## config.mk

```make
export PLATFORM = asap7
export DESIGN_NAME = prog_priority_encoder_pipe
export DESIGN_NICKNAME = d
export VERILOG_FILES = /design/src/rtl/prog_priority_encoder_pipe.sv
export SDC_FILE = /design/constraint.sdc
export NUM_CORES = 1
export LEC_CHECK = 0
export BUFFER_PORTS_ARGS = -buffer_cell BUFx2_ASAP7_75t_R
export CORE_MARGIN = 1.5
export CORE_UTILIZATION = 62
export CORNER = WC
export DETAILED_ROUTE_END_ITERATION = 8
export GPL_ROUTABILITY_DRIVEN = 0
export PLACE_DENSITY = 0.85
export SETUP_SLACK_MARGIN = 2.0
export SLEW_MARGIN = 20
export SYNTH_ARGS = -nofsm -noshare
export SYNTH_HDL_FRONTEND = slang
export SYNTH_SLANG_ARGS = --single-unit
export TNS_END_PERCENT = 100
```

## constraint.sdc

```tcl
# times in ps, capacitances in fF
create_clock -name clk -period 940 [get_ports clk]
set_clock_uncertainty 15 [all_clocks]
set_input_delay 188 -clock clk [delete_from_list [all_inputs] [get_ports clk]]
set_output_delay 188 -clock clk [all_outputs]
set_load 1 [all_outputs]
```

## src/rtl/prog_priority_encoder_pipe.sv

```systemverilog
// prog_priority_encoder_pipe
//   Two-stage pipelined programmable priority encoder. A WIDTH-bit request
//   vector is searched upward from an effective start pointer (0, in_ptr or
//   the internal round-robin pointer) with wrap-around. The winning index and
//   its one-hot are returned on a registered valid/ready output.
//
// Ports
//   clk, rst_n            clock, synchronous active-low reset
//   in_valid/in_ready     request handshake
//   in_req                request bits, bit i = requester i
//   in_mode               0 LSB-first, 1 programmed pointer, 2 round-robin, 3 = 0
//   in_ptr                start pointer (mode 1) / round-robin load value
//   ptr_load              load rr_ptr from in_ptr, independent of in_valid
//   out_valid/out_ready   result handshake
//   out_found             at least one request bit was set
//   out_idx, out_onehot   winning index and its one-hot (zero when not found)
//   rr_ptr                current round-robin pointer
//
// A request handshaked at edge e sits in stage 1 after e and appears on the
// outputs after e+1 (i.e. presented after edge k, visible from edge k+2).
module prog_priority_encoder_pipe #(
    parameter int WIDTH = 64,
    parameter int IDX_W = $clog2(WIDTH)
) (
    input  logic             clk,
    input  logic             rst_n,
    input  logic             in_valid,
    output logic             in_ready,
    input  logic [WIDTH-1:0] in_req,
    input  logic [1:0]       in_mode,
    input  logic [IDX_W-1:0] in_ptr,
    input  logic             ptr_load,
    output logic             out_valid,
    input  logic             out_ready,
    output logic             out_found,
    output logic [IDX_W-1:0] out_idx,
    output logic [WIDTH-1:0] out_onehot,
    output logic [IDX_W-1:0] rr_ptr
);

    localparam int NG = WIDTH / 8;

    // stage 1 state
    logic                  s1_v_q,   s1_v_d;
    logic [NG-1:0][2:0]    s1_sub_q, s1_sub_d;
    logic [NG-1:0]         s1_any_q, s1_any_d;
    logic [IDX_W-1:0]      s1_ptr_q, s1_ptr_d;
    logic                  s1_rr_q,  s1_rr_d;

    // stage 2 (output) state
    logic                  out_valid_q,  out_valid_d;
    logic                  out_found_q,  out_found_d;
    logic [IDX_W-1:0]      out_idx_q,    out_idx_d;
    logic [WIDTH-1:0]      out_onehot_q, out_onehot_d;
    logic                  out_rr_q,     out_rr_d;
    logic [IDX_W-1:0]      rr_ptr_q,     rr_ptr_d;

    logic                  s1_adv, s2_adv;
    logic [IDX_W-1:0]      eff_ptr;
    logic [WIDTH-1:0]      rot_req;
    logic                  g_found;
    logic [IDX_W-1:0]      rot_idx;
    logic [IDX_W-1:0]      win_idx;

    // ---------------- pipeline control ----------------
    always_comb begin
        s2_adv   = !out_valid_q || out_ready;
        s1_adv   = s2_adv || !s1_v_q;
        in_ready = rst_n && s1_adv;
    end

    // ---------------- stage 1: rotate + group encode ----------------
    always_comb begin
        case (in_mode)
            2'd1:    eff_ptr = in_ptr;
            2'd2:    eff_ptr = rr_ptr_q;
            default: eff_ptr = '0;
        endcase
    end

    // rotate right by eff_ptr so that the search always starts at bit 0
    always_comb begin
        rot_req = '0;
        for (int i = 0; i < WIDTH; i++) begin
            rot_req[i] = in_req[(i + int'(eff_ptr)) % WIDTH];
        end
    end

    always_comb begin
        s1_sub_d = s1_sub_q;
        s1_any_d = s1_any_q;
        s1_ptr_d = s1_ptr_q;
        s1_rr_d  = s1_rr_q;
        s1_v_d   = s1_v_q;
        if (s1_adv) begin
            s1_v_d   = in_valid && in_ready;
            s1_ptr_d = eff_ptr;
            s1_rr_d  = (in_mode == 2'd2);
            for (int g = 0; g < NG; g++) begin
                s1_any_d[g] = |rot_req[g*8 +: 8];
                s1_sub_d[g] = 3'd0;
                // descending scan leaves the lowest set bit
                for (int b = 7; b >= 0; b--) begin
                    if (rot_req[g*8 + b]) s1_sub_d[g] = 3'(b);
                end
            end
        end
    end

    // ---------------- stage 2: group select + un-rotate ----------------
    always_comb begin
        g_found = 1'b0;
        rot_idx = '0;
        for (int g = 0; g < NG; g++) begin
            if (!g_found && s1_any_q[g]) begin
                g_found = 1'b1;
                rot_idx = IDX_W'(g * 8) + IDX_W'(s1_sub_q[g]);
            end
        end
        // WIDTH is a power of two, so natural wrap gives mod WIDTH
        win_idx = rot_idx + s1_ptr_q;
    end

    always_comb begin
        out_valid_d  = out_valid_q;
        out_found_d  = out_found_q;
        out_idx_d    = out_idx_q;
        out_onehot_d = out_onehot_q;
        out_rr_d     = out_rr_q;
        if (s2_adv) begin
            out_valid_d  = s1_v_q;
            out_found_d  = s1_v_q && g_found;
            out_idx_d    = (s1_v_q && g_found) ? win_idx : '0;
            out_onehot_d = (s1_v_q && g_found) ? (WIDTH'(1) << win_idx) : '0;
            out_rr_d     = s1_rr_q;
        end
    end

    // ptr_load has priority over the handshake-driven advance
    always_comb begin
        rr_ptr_d = rr_ptr_q;
        if (ptr_load)
            rr_ptr_d = in_ptr;
        else if (out_valid_q && out_ready && out_rr_q && out_found_q)
            rr_ptr_d = out_idx_q + IDX_W'(1);
    end

    always_ff @(posedge clk) begin
        if (!rst_n) begin
            s1_v_q       <= 1'b0;
            s1_sub_q     <= '0;
            s1_any_q     <= '0;
            s1_ptr_q     <= '0;
            s1_rr_q      <= 1'b0;
            out_valid_q  <= 1'b0;
            out_found_q  <= 1'b0;
            out_idx_q    <= '0;
            out_onehot_q <= '0;
            out_rr_q     <= 1'b0;
            rr_ptr_q     <= '0;
        end else begin
            s1_v_q       <= s1_v_d;
            s1_sub_q     <= s1_sub_d;
            s1_any_q     <= s1_any_d;
            s1_ptr_q     <= s1_ptr_d;
            s1_rr_q      <= s1_rr_d;
            out_valid_q  <= out_valid_d;
            out_found_q  <= out_found_d;
            out_idx_q    <= out_idx_d;
            out_onehot_q <= out_onehot_d;
            out_rr_q     <= out_rr_d;
            rr_ptr_q     <= rr_ptr_d;
        end
    end

    assign out_valid  = out_valid_q;
    assign out_found  = out_found_q;
    assign out_idx    = out_idx_q;
    assign out_onehot = out_onehot_q;
    assign rr_ptr     = rr_ptr_q;

endmodule

```

; ---- Word-level counts from Yosys, hierarchy flattened
; Cells that the tools add are included.
[op_classes]
add_sub_neg = 72
mul = 0
n_div = 0
order_cmp = 64
eq_ne = 2
shift = 1
muxes = 276
bitwise_logic = 63
reduce_logical = 96
[op_table]
columns = operator, n
row1 = "7-bit by 8-bit < comparator with 1-bit output, second input constant", 63
row2 = 1-bit binary-select mux with 6-bit select, 64
row3 = 6-bit OR reduction, 63
row4 = 3-bit two-way mux, 65
row5 = "6-bit adder, first input constant", 32
row6 = 1-bit two-way mux, 135
row7 = "5-bit by 6-bit adder with 6-bit output, first input constant", 16
row8 = 64-bit two-way mux, 1
row9 = 8-bit OR reduction, 8
row10 = "1-bit by 6-bit << shifter with 64-bit output, first input constant", 1
row11 = "1-bit AND, first input constant", 63
row12 = 6-bit two-way mux, 10
row13 = "4-bit by 6-bit adder with 6-bit output, first input constant", 8
row14 = "3-bit by 6-bit adder with 6-bit output, first input constant", 4
row15 = 1-bit logical AND, 13
row16 = "2-bit by 6-bit adder with 6-bit output, first input constant", 2
row17 = "5-bit by 3-bit adder with 6-bit output, first input constant", 2
row18 = "6-bit by 3-bit adder with 6-bit output, first input constant", 2
row19 = 6-bit one-hot mux with 2 select lines, 1
row20 = 1-bit zero test, 9
row21 = "6-bit by 7-bit < comparator with 1-bit output, second input constant", 1
row22 = "1-bit by 6-bit adder with 6-bit output, first input constant", 1
row23 = "5-bit by 4-bit adder with 6-bit output, first input constant", 1
row24 = "6-bit by 1-bit adder with 6-bit output, second input constant", 1
row25 = other kinds (7), 8
[totals]
reg_bits = 119
latchBits = 0
ramBits = 0
romBits = 0
in_bits = 77
out_inout_bits = 79
elab_cells = 592
memories = 0

; ---- Longest topological paths before layout
; Gate-level depths: netlist of run 1.
[logic_depth]
ltp_word = 25
depth_mapped = 16
ltp_nobuf = 12

; ---- Least setup slack after synthesis of run 1
; OpenSTA, ideal clock, no wires.
[synth_path]
kind = input -> register
startpoint = input port in_mode[0]
endpoint = register s1_any_q[0]
setup_time_ps = 7.9
arrival_time_ps = 883.9
required_ps = 917.1
setup_slack_ps = 33.1
path_stages = 15
path_buffers = 6
cell_sequence = BUFx12f -> BUFx6f -> BUFx2 -> AND2x2 -> AOI21x1 -> BUFx3 -> BUFx2 -> XNOR2x2 -> AND2x2 -> AO33x2 -> AO221x1 -> OR5x1 -> OR4x1 -> OA211x2 -> BUFx6f
[synth_between]
elab_chain_cells = 7
word_cells_on_any_way = 34
classes_between = 7 x add/sub / 2 x eq/ne / 24 x mux / 1 x reduce/logical
[synth_lines]
columns = element, line_no
row1 = from (decl), 30  ; input logic [1:0] in_mode,
row2 = 2-bit equality test or 2-bit by 1-bit equality test with 1-bit output (tied branches), 74  ; case (in_mode)
row3 = 6-bit one-hot mux with 2 select lines *, 74
row4 = "1-bit by 6-bit adder with 6-bit output, or another cell as far along", 85  ; rot_req[i] = in_req[(i + int'(eff_ptr)) % WIDTH];
row5 = 1-bit binary-select mux with 6-bit select, 85
row6 = 1-bit two-way mux (implied by the code) (2 in series), 85
row7 = 8-bit OR reduction *, 100  ; s1_any_d[g] = |rot_req[g*8 +: 8];
row8 = to (signal assigned), 164  ; s1_any_q <= s1_any_d;
row9 = to (decl), 46  ; logic [NG-1:0] s1_any_q, s1_any_d;
; Mark *: on every way between the ends. The rest lies on a longest branch, timed or not. The select of a mux whose other input is x is not followed.
; A chain may end at the register's enable or synchronous reset.

; ---- Final worst setup path of run 1
[layout_path]
startpoint = register s1_any_q[0]
endpoint = register out_onehot_q[24], in the netlist out_onehot[24]
[layout_between]
elab_chain_cells = 25
word_cells_on_any_way = 34
classes_between = 1 x add/sub / 1 x shift / 17 x mux / 15 x reduce/logical
[layout_lines]
columns = element, line_no
row1 = 1-bit two-way mux, 115  ; if (!g_found && s1_any_q[g]) begin
row2 = 1-bit zero test, 115
row3 = 1-bit logical AND, 115
row4 = 1-bit two-way mux, 115
row5 = 1-bit zero test, 115
row6 = 1-bit logical AND, 115
row7 = 1-bit two-way mux, 115
row8 = 1-bit zero test, 115
row9 = [... 9 more ...], n/a
row10 = 1-bit logical AND, 115
row11 = 1-bit two-way mux, 115
row12 = 1-bit zero test, 115
row13 = 1-bit logical AND, 115
row14 = 6-bit two-way mux, 115
row15 = 6-bit adder, 121  ; win_idx = rot_idx + s1_ptr_q;
row16 = 1-bit by 6-bit << shifter with 64-bit output, 134  ; out_onehot_d = (s1_v_q && g_found) ? (WIDTH'(1) << win_idx) : '0;
row17 = 64-bit two-way mux *, 134
row18 = to (signal assigned), 170  ; out_onehot_q <= out_onehot_d;
row19 = to (decl), 54  ; logic [WIDTH-1:0] out_onehot_q, out_onehot_d;
; Mark *: on every way between the ends. The rest lies on a longest branch, timed or not.

==> flow_summary.yaml, run 1 <==
power_and_ir_drop:
  clockPowerShare_pct: 22.0
  p_int_mw: 0.370
  power_per_cell_area_nw_per_um2: 2500
  pwr-share-comb_pct: 56.7
  seq_power_share_pct: 21.3
  leakagePower_nw: 3080
  swShare_pct: 40.7
  power_switching_mw: 0.256
  ir_drop_mv: 1.26
logic_synthesis:
  synth.ff_latch_count: 119
  ys_seq_area_share_pct: 15.3
  synth_area_um2: 227
  syn_area_per_cell_um2: 0.111
  synth-main-ff-cell: "DFFHQNx1"
  yosys-top-cells-area: "DFFHQNx1 (15%), OA211x2 (8.3%), BUFx2 (5.9%)"
  synthSimpleGateAreaFrac_pct: 29.8
  yosys_warnings: 1
  synth_cell_types: 45
  yosysTopAreaCell: "DFFHQNx1"
  synth_xor_area_share_pct: 5.52
  synth_adder_area_share_pct: 0.436
  syn_inst: 2054
  synth_comb_area_leader: "compound AO/OA/AOI/OAI gates"
  synth_compound_area_share_pct: 37.9
  synth.top_cell.area_share_pct: 15.3
  synthArstFlopShare_pct: 0
  synth_nets: 2132
cts:
  cts_tree: "done"
  cts.sinks: 119
  hold_buffers: 0
  clock_path_buffers: 2
  clockRootBuffer: "BUFx4"
  cts_resized: 0
  cts_setup_buffers: 0
  cts_buffers: 17
  clock_latency_ps: 128
  htreeDepth: 4
  clk_pin_slew_ps: 26
die:
  row_count: 70
  ioPinCount: 156
  die_area_um2: 490
  core_area_um2: 361
  chipWidth_um: 22.1
  start_util_pct: 62.9
  die_h_um: 22.1
min_path:
  hold_class: "reg -> reg"
grt:
  first_global_vias: 20160
  grt-ovfl-total: 0
  grt_pass1_wl_um: 10800
  grt_max_degree: 66
  grt_util_all_layers_pct: 17.2
sta:
  relSlewSlack_pct: 17.3
  finalWorstSetupSlack_ps: 65.3
  setup_viol_count_final: 0
  fin_setup_tns_ps: 0
  worst_slew_pin_slew_ps: 265
  finalHoldViolCount: 0
  maxSlewViolCount: 0
  fin_crit_sh_pct: 93.1
  fmax_ghz: 1.14
  rsz0062_at_grt: "false"
  post-route-min-period_ps: 875
drt:
  drc: 0
  drt_wl_total_um: 7330
  ant_nets: 0
  drt-wirelength-per-cell_um: 3.06
  num_vias: 22882
  first_pass_iters: 5
  vias_per_cell: 9.55
  drt-initial-drc-count: 795
outcome:
  status: "complete, no violations"
worst_setup_path:
  arrival_ps: 953
  required_ps: 1018
  slowest_stage: "DFFHQNx1"
  path_cells: "AND4x1, NAND2x1, OR3x1, OA211x2, OA21x2, MAJx2, MAJx2, MAJx2, XNOR2x2, OR3x1, BUFx4f, BUFx4f, OAI22x1"
  crit_path_max_incr_delay_ps: 120
  path_max_fanout: 9
  critPathKind: "reg -> reg"
  crit_top_cell: "MAJx2"
  worstSetupStartpointType: "register"
  cp-end-kind: "register"
layout:
  fin_nets: 2322
  syn_to_final_growth_pct: 10.8
  drive_above_1_share_pct: 40.7
  diodes: 0
  fill_cells: 1677
  final_core_util_pct: 69.7
place:
  port_buffers: 155
  dp_hpwl_um: 5620
  dp_slack_ps: -1.74
job:
  drv_cap: 0
==> stage by stage <==
stage               area, µm²  hold slack [ps]  std cells  power, mW
floorplan                 227             59.8       2054      0.411
global placement          245             62.0       2361      0.476
detailed placement        245             63.0       2361      0.484
CTS                       251             63.0       2393      0.620
global route              252             65.8       2397      0.642
finish                    252             62.8       2397      0.630
==> state kept, by name, indices dropped and copies added (netlist names) <==
| signal | flops |
|---|---|
| s1_any_q | 8 |
| out_rr_q | 1 |
| out_found | 1 |
| out_idx | 6 |
| s1_ptr_q | 6 |
| s1_v_q | 1 |
| s1_rr_q | 1 |
| s1_sub_q | 24 |
| out_valid | 1 |
| rr_ptr | 6 |
| out_onehot | 64 |
==> area by class of cell <==
type,count,area [µm²],area share [%]
multi-input cells,1530,167,66.5
flip-flops and latches,119,34.7,13.8
repair buffers,379,30.2,12.0
inverters,197,8.75,3.47
well taps,140,4.08,1.62
clock buffers,18,3.81,1.51
clock inverters,14,2.77,1.10
==> synthesized netlist by cell type (all sizes together) (10+ instances only) <==
master,number
BUF,208
INV,197
OA211,161
OR3,147
AO21,130
DFFHQN,119
AND4,106
OR4,104
OR2,90
AND2,77
AO22,76
XNOR2,74
NOR2,70
NAND2,68
OA21,67
OAI22,66
AND3,48
AO32,41
AOI22,41
AO221,39
OAI21,39
AOI21,21
OA22,10
==> worst paths after layout <==
path                                from                          end  slack [ps]  cells after the start
max             s1_any_q[0]$_SDFFE_PN0P_  out_onehot[24]$_SDFFE_PN0P_          65                     13
min          out_onehot[17]$_SDFFE_PN0P_  out_onehot[17]$_SDFFE_PN0P_          63                      1
max reg2reg     s1_any_q[0]$_SDFFE_PN0P_  out_onehot[24]$_SDFFE_PN0P_          65                     13
min reg2reg  out_onehot[17]$_SDFFE_PN0P_  out_onehot[17]$_SDFFE_PN0P_          63                      1
==> critical path: cells and delay by family (launching register included) <==
| kind | cells | cell delay [ps] |
|---|---|---|
| and+or+nand+nor | 4 | 274 |
| adders and majority gates | 3 | 144 |
| AOI/OAI and AO/OA | 3 | 125 |
| DFF | 1 | 120 |
| buffers and inverters | 2 | 89 |
| xor gates and xnor gates | 1 | 64 |
==> power by group through the flow <==
stage          clock network [mW]  logic [mW]  registers [mW]
4_1_cts                     0.138       0.348           0.134
2_1_floorplan                   0       0.275           0.137
3_3_place_gp                    0       0.339           0.138
5_1_grt                     0.142       0.366           0.134
3_5_place_dp                    0       0.346           0.138
6_report                    0.139       0.357           0.134
==> cells by family after synthesis <==
family / Yosys count
simple gates: 727
compound gates: 718
fa+ha+maj: 7
xor+xnor: 78
buf+inv: 405
flops: 119
==> layout by cell type (no fill, tap or decap), types with 5 or more instances in the layout <==
cell      Yosys  routed
AOI22x1      41      41
OAI21x1      39      39
OA33x2        8       8
AO21x1      130     130
OA211x2     161     161
MAJx2         6       6
AO22x1       76      75
NOR3x1        6       6
BUFx10        0      16
BUFx3        15      33
AOI21x1      21      21
INVx1       195     195
AO221x1      39      39
AND4x1      106     106
OR2x2        90      90
AND3x1       48      48
NAND3x1       5       5
OA21x2       67      67
AOI221x1      9       9
NAND2x1      67      67
AND2x2       77      77
OA22x2       10      10
BUFx6f        5      24
AO32x1       41      41
OR3x1       146     146
OR4x1       104     104
DFFHQNx1    119     118
NOR2x1       70      70
OAI22x1      66      66
BUFx2       185     315
XNOR2x2      72      72
==> layer usage <==
| layer | up-vias | GRT usage [%] | routed length (µm) |
|---|---|---|---|
| M1 | 8088 | - | - |
| M2 | 11556 | 35.0 | 1990 |
| M3 | 2788 | 35.9 | 3530 |
| M4 | 433 | 5.22 | 1270 |
| M5 | 11 | 7.24 | 527 |
| M6 | 6 | 0.0762 | 4 |
| M7 | - | 0.243 | 11 |
No activity file was read; power rests on OpenSTA's default activity.
==> inputs of run 2 (changes only) <==
--- a/config.mk
+++ b/config.mk
@@ -5,6 +5,7 @@
 export SDC_FILE = /design/constraint.sdc
 export NUM_CORES = 1
 export LEC_CHECK = 0
+export ABC_AREA = 1
 export BUFFER_PORTS_ARGS = -buffer_cell BUFx2_ASAP7_75t_R
 export CORE_MARGIN = 1.5
 export CORE_UTILIZATION = 62
==> run 2 against run 1 <==
Against the previous run: synthesized cell count rose by 2.6%; register-to-register slack improved by 8 ps; sequential cell count did not move; critical path type unchanged; critical endpoint is now out_onehot[19]$_SDFFE_PN0P_; largest cell class unchanged.
==> flow_summary.yaml, run 2 <==
sta:
  finalHoldViolCount: 0
  setup_viol_count_final: 0
  fin_crit_sh_pct: 92.2
  fin_setup_tns_ps: 0
  worst_slew_pin_slew_ps: 248
  rsz0062_at_grt: "false"
  maxSlewViolCount: 0
  fmax_ghz: 1.15
  finalWorstSetupSlack_ps: 73.1
  post-route-min-period_ps: 867
  worst_hold_slack_ps: 84.4
  relSlewSlack_pct: 22.6
power_and_ir_drop:
  power_switching_mw: 0.242
  seq_power_share_pct: 23.1
  swShare_pct: 43.9
  pwr-share-comb_pct: 50.9
  clockPowerShare_pct: 26.0
  p_int_mw: 0.306
  ir_drop_mv: 1.05
  power_per_cell_area_nw_per_um2: 2270
  finalPower_mw: 0.551
  leakagePower_nw: 2730
cts:
  cts_setup_buffers: 0
  cts.sinks: 119
  cts_buffers: 17
  cts_tree: "done"
  hold_buffers: 0
  clockRootBuffer: "BUFx4"
  clk_pin_slew_ps: 23
  clock_path_buffers: 2
  htreeDepth: 4
  cts_resized: 0
  clock_latency_ps: 126
die:
  core_area_um2: 353
  chipWidth_um: 22.0
  row_count: 69
  start_util_pct: 63.4
  die_h_um: 22.0
  die_area_um2: 484
  ioPinCount: 156
drt:
  route.m4.wl_um: 689
  drc: 0
  route.m3.wl_um: 2950
  drt_wl_total_um: 5700
  drt-wirelength-per-cell_um: 2.39
  first_pass_iters: 4
  vias_per_cell: 7.78
  m2Wirelength_um: 1780
  drt-initial-drc-count: 348
  ant_nets: 0
  num_vias: 18524
logic_synthesis:
  synthTopCellsByCount: "NAND2x1 (378), AOI21x1 (355), INVx1 (311), OAI21x1 (306), NOR2x1 (122)"
  synthArstFlopShare_pct: 0
  yosys_warnings: 1
  synth-main-ff-cell: "DFFHQNx1"
  syn_area_per_cell_um2: 0.106
  yosys-top-cells-area: "AOI21x1 (18%), OAI21x1 (16%), DFFHQNx1 (15%)"
  synth_cell_types: 34
  synth.top_cell.area_share_pct: 18.5
  synth.ff_latch_count: 119
  synth_nets: 2186
  synth_area_um2: 224
  yosysMostFrequentCell: "NAND2x1"
  syn_inst: 2108
  ys_seq_area_share_pct: 15.5
  yosysTopAreaCell: "AOI21x1"
place:
  dpl.cell_count: 2348
  placed_cell_area_um2: 236
  port_buffers: 155
  dp_slack_ps: 5.38
  dp_hpwl_um: 4850
worst_setup_path:
  arrival_ps: 945
  worstSetupStartpoint: "s1_any_q[0]$_SDFFE_PN0P_"
  path_max_fanout: 7
  r2r_start: "s1_any_q[0]$_SDFFE_PN0P_"
  critPathKind: "reg -> reg"
  cp-end-kind: "register"
  reg2regPathDepth: 16
  reg2reg_to: "out_onehot[19]$_SDFFE_PN0P_"
  required_ps: 1018
  worstSetupStartpointType: "register"
  r2r_slack_ps: 73
layout:
  syn_to_final_growth_pct: 8.19
  design_area_um2: 242
  diodes: 0
  drive_above_1_share_pct: 16.9
  final_common_cell: "NAND2x1"
  final_cell_mix: "NAND2x1 (378), AOI21x1 (355), INVx1 (310)"
  fin_nets: 2309
  fill_cells: 1774
  final_core_util_pct: 68.6
  largest_reg_flops: 64
  instances_no_fill: 2381
min_path:
  whs_path_depth: 2
  hold_class: "reg -> reg"
  worstHoldStart: "s1_sub_q[7]$_SDFFE_PN0P_"
  holdPathEnd: "s1_sub_q[7]$_SDFFE_PN0P_"
job:
  drv_cap: 0
grt:
  first_global_vias: 16830
  grt_pass1_wl_um: 8820
  grt-ovfl-total: 0
  grt_max_degree: 76
  grt_util_all_layers_pct: 14.2
outcome:
  status: "complete, no violations"
[run 2: cell types whose count changed after synthesis, sizes merged, moves of 64 or more]
cell,delta
OAI21,+267
INV,+127
OA211,-159
OR4,-101
OR3,-120
OAI22,-64
AND4,-103
BUF,-116
AOI21,+334
AO22,-72
NAND2,+313
OR2,-87
XNOR2,-74
[run 2: logic make-up (layout without fill, tap and decap cells)]
group                      count (synthesis)  count (layout)  synth area share (%)
AOI/OAI and AO/OA                        807             807                  40.9
xor gates and xnor gates                  39              39                  2.79
and+or+nand+nor                          726             726                  31.1
DFF                                      119             119                  15.5
adders and majority gates                  1               1                0.0912
buffers and inverters                    416             551                  9.67
[run 2: routing by layer]
layer	up-vias	track usage, %	share of wire, %
M7	-	0	0
M6	0	0	0
M5	0	4.76	4.8
M4	181	3.47	12
M3	1273	30.6	52
M2	9897	29.6	31
M1	7173	-	-
[run 2: worst max-delay path: stages, from the launching register on]
cell and delay (ps):
DFFHQNx1 98, INVx1 64, NOR2x1 56, AOI22x1 32, OA21x2 38, AND3x1 41
NAND3x1 27, OAI21x1 42, INVx1 39, FAx1 123, INVx1 55, OAI21x1 39
AOI21x1 41, OAI21x1 35, NOR2x1 36, NAND2x1 26, AOI21x1 25
[run 2: final cells by class]
cell class              count  area (µm²)  share of cell area, %
repair buffers            196        15.6                   6.43
inverters                 324        14.5                   5.98
multi-input cells        1573         168                   69.2
clock buffers              22        4.77                   1.97
well taps                 138        4.02                   1.66
flip-flops and latches    119        34.7                   14.3
clock inverters             9        1.12                  0.463
[run 2: worst max path at each step]
stage / endpoint / slack, ps / depth (start not counted)
after CTS: out_onehot[11]$_SDFFE_PN0P_ / 85 / 16
final: out_onehot[19]$_SDFFE_PN0P_ / 73 / 16
after global placement: s1_sub_q[2]$_SDFFE_PN0P_ / 22 / 18
after global routing: out_onehot[19]$_SDFFE_PN0P_ / 46 / 16
after detailed placement: s1_sub_q[14]$_SDFFE_PN0P_ / 5 / 18
after floorplan: s1_sub_q[20]$_SDFFE_PN0P_ / 132 / 18
[run 2: power by group through the flow]
stage	combinational, mW	clock, mW	sequential, mW
2_1_floorplan	0.237	0	0.131
3_3_place_gp	0.271	0	0.131
5_1_grt	0.291	0.148	0.128
6_report	0.280	0.143	0.128
4_1_cts	0.277	0.143	0.128
3_5_place_dp	0.276	0	0.131
==> inputs of run 3 (changes only) <==
--- a/config.mk
+++ b/config.mk
@@ -13,6 +13,7 @@
 export DETAILED_ROUTE_END_ITERATION = 8
 export GPL_ROUTABILITY_DRIVEN = 0
 export PLACE_DENSITY = 0.85
+export REMOVE_ABC_BUFFERS = 1
 export SETUP_SLACK_MARGIN = 2.0
 export SLEW_MARGIN = 20
 export SYNTH_ARGS = -nofsm -noshare
==> run 3 against run 2 <==
Against the previous run: worst setup slack got worse by 2.5 ps; first-iteration DRC count decreased by 24%; hold slack better by 2.3 ps; combinational power hardly changed; cell area rose by 0.49%; sequential cell count unchanged; clock power fell by 3%; total power shrank 0.72%; count of clock-buffer cells in the layout up 5; fmax is 0.29% lower; sequential power about the same; non-clock buffer count up 20; critical path type unchanged; largest cell class unchanged.
==> flow_summary.yaml, run 3 (synthesis results as in run 2) <==
cts:
  clk_pin_slew_ps: 21
  hold_buffers: 0
  cts_tree: "done"
  htreeDepth: 4
  clock_path_buffers: 2
  clock_latency_ps: 123
  cts.sinks: 119
  cts_setup_buffers: 0
  cts_resized: 0
  clockRootBuffer: "BUFx4"
  cts_buffers: 17
sta:
  maxSlewViolCount: 0
  relSlewSlack_pct: 23.7
  post-route-min-period_ps: 869
  setup_viol_count_final: 0
  fin_setup_tns_ps: 0
  worst_slew_pin_slew_ps: 244
  fmax_ghz: 1.15
  rsz0062_at_grt: "false"
  finalHoldViolCount: 0
  fin_crit_sh_pct: 92.5
die:
  ioPinCount: 156
  start_util_pct: 63.4
  die_h_um: 22.0
  chipWidth_um: 22.0
  core_area_um2: 353
  die_area_um2: 484
  row_count: 69
worst_setup_path:
  crit_path_max_incr_delay_ps: 117
  worst-path-buf-inv: 3
  cp-end-kind: "register"
  arrival_ps: 945
  required_ps: 1016
  crit_top_cell: "INVx1"
  critPathTopFamily: "compound AO/OA/AOI/OAI gates"
  worstSetupStartpointType: "register"
  path_max_fanout: 7
  slowest_stage: "FAx1"
  critPathKind: "reg -> reg"
  path_cells: "INVx1, NOR2x1, AOI22x1, OA21x2, AND3x1, NAND3x1, OAI21x1, INVx1, FAx1, INVx1, AO21x1, AOI21x1, OAI21x1, NOR2x1, NAND2x1, AOI21x1"
grt:
  first_global_vias: 16842
  grt_util_all_layers_pct: 14.1
  grt_pass1_wl_um: 8770
  grt-ovfl-total: 0
  grt_max_degree: 75
power_and_ir_drop:
  leakagePower_nw: 2760
  pwr-share-comb_pct: 51.4
  power_per_cell_area_nw_per_um2: 2250
  p_int_mw: 0.310
  swShare_pct: 42.8
  clockPowerShare_pct: 25.3
  ir_drop_mv: 1.22
  seq_power_share_pct: 23.3
  power_switching_mw: 0.234
place:
  dpl.cell_count: 2368
  placed_cell_area_um2: 237
  dp_hpwl_um: 4890
  port_buffers: 155
drt:
  first_pass_iters: 4
  ant_nets: 0
  drt-wirelength-per-cell_um: 2.38
  num_vias: 18671
  drc: 0
  drt_wl_total_um: 5700
  vias_per_cell: 7.78
  drt-initial-drc-count: 264
layout:
  final_common_cell: "NAND2x1"
  final_cell_mix: "NAND2x1 (378), AOI21x1 (355), INVx1 (310)"
  fin_nets: 2329
  fill_cells: 1819
  drive_above_1_share_pct: 17.6
  instances_no_fill: 2401
  design_area_um2: 243
  register_area_um2: 34.7
  diodes: 0
  largest_reg_flops: 64
  syn_to_final_growth_pct: 8.72
  multi_input_area_um2: 168
min_path:
  hold_class: "reg -> reg"
job:
  drv_cap: 0
outcome:
  status: "complete, no violations"
## run 3: worst reg2reg max path, stage delays in order (launching register included)
cell and delay, ps:
DFFHQNx1 94, INVx1 65, NOR2x1 61, AOI22x1 36, OA21x2 39, AND3x1 40
NAND3x1 25, OAI21x1 41, INVx1 40, FAx1 117, INVx1 54, AO21x1 53
AOI21x1 37, OAI21x1 38, NOR2x1 37, NAND2x1 24, AOI21x1 23
## run 3: worst paths after layout
kind | start | to | slack, ps | cells after the start
max | s1_any_q[0]$_SDFFE_PN0P_ | out_onehot[60]$_SDFFE_PN0P_ | 71 | 16
min | s1_rr_q$_SDFFE_PN0P_ | s1_rr_q$_SDFFE_PN0P_ | 87 | 2
max reg2reg | s1_any_q[0]$_SDFFE_PN0P_ | out_onehot[60]$_SDFFE_PN0P_ | 71 | 16
min reg2reg | s1_rr_q$_SDFFE_PN0P_ | s1_rr_q$_SDFFE_PN0P_ | 87 | 2
## run 3: stage by stage
| step | total power [mW] | util [%] | hold slack, ps | setup WS [ps] |
|---|---|---|---|---|
| 4_1_cts | 0.544 | 68.8 | 86.3 | 73.0 |
| 6_report | 0.547 | 68.9 | 86.7 | 70.6 |
| 5_1_grt | 0.563 | 68.9 | 83.3 | 37.8 |
| 3_3_place_gp | 0.404 | 67.2 | 85.5 | 28.9 |
| 3_5_place_dp | 0.409 | 67.2 | 85.6 | 18.2 |
| 2_1_floorplan | 0.366 | - | 78.9 | -562 |
## run 3: layout make-up
type | count | share of cell area (%)
clock buffer | 27 | 2.14
tap | 138 | 1.65
timing repair buffer | 216 | 7.05
multi-input combinational | 1573 | 68.8
clock inverter | 4 | 0.120
inverter | 324 | 5.95
sequential | 119 | 14.3
## run 3: per-layer routing
| layer | GRT usage [%] | vias to the layer above | wire, µm |
|---|---|---|---|
| M7 | 0 | - | 0 |
| M6 | 0 | 0 | 0 |
| M5 | 5.08 | 0 | 314 |
| M4 | 3.17 | 156 | 616 |
| M3 | 30.6 | 1293 | 2950 |
| M2 | 29.2 | 10009 | 1830 |
| M1 | - | 7213 | - |
## run 3: power groups by stage
stage	clock (mW)	combinational, mW	sequential, mW
2_1_floorplan	0	0.235	0.131
3_3_place_gp	0	0.273	0.131
3_5_place_dp	0	0.277	0.131
4_1_cts	0.138	0.278	0.128
5_1_grt	0.143	0.292	0.128
6_report	0.138	0.281	0.128
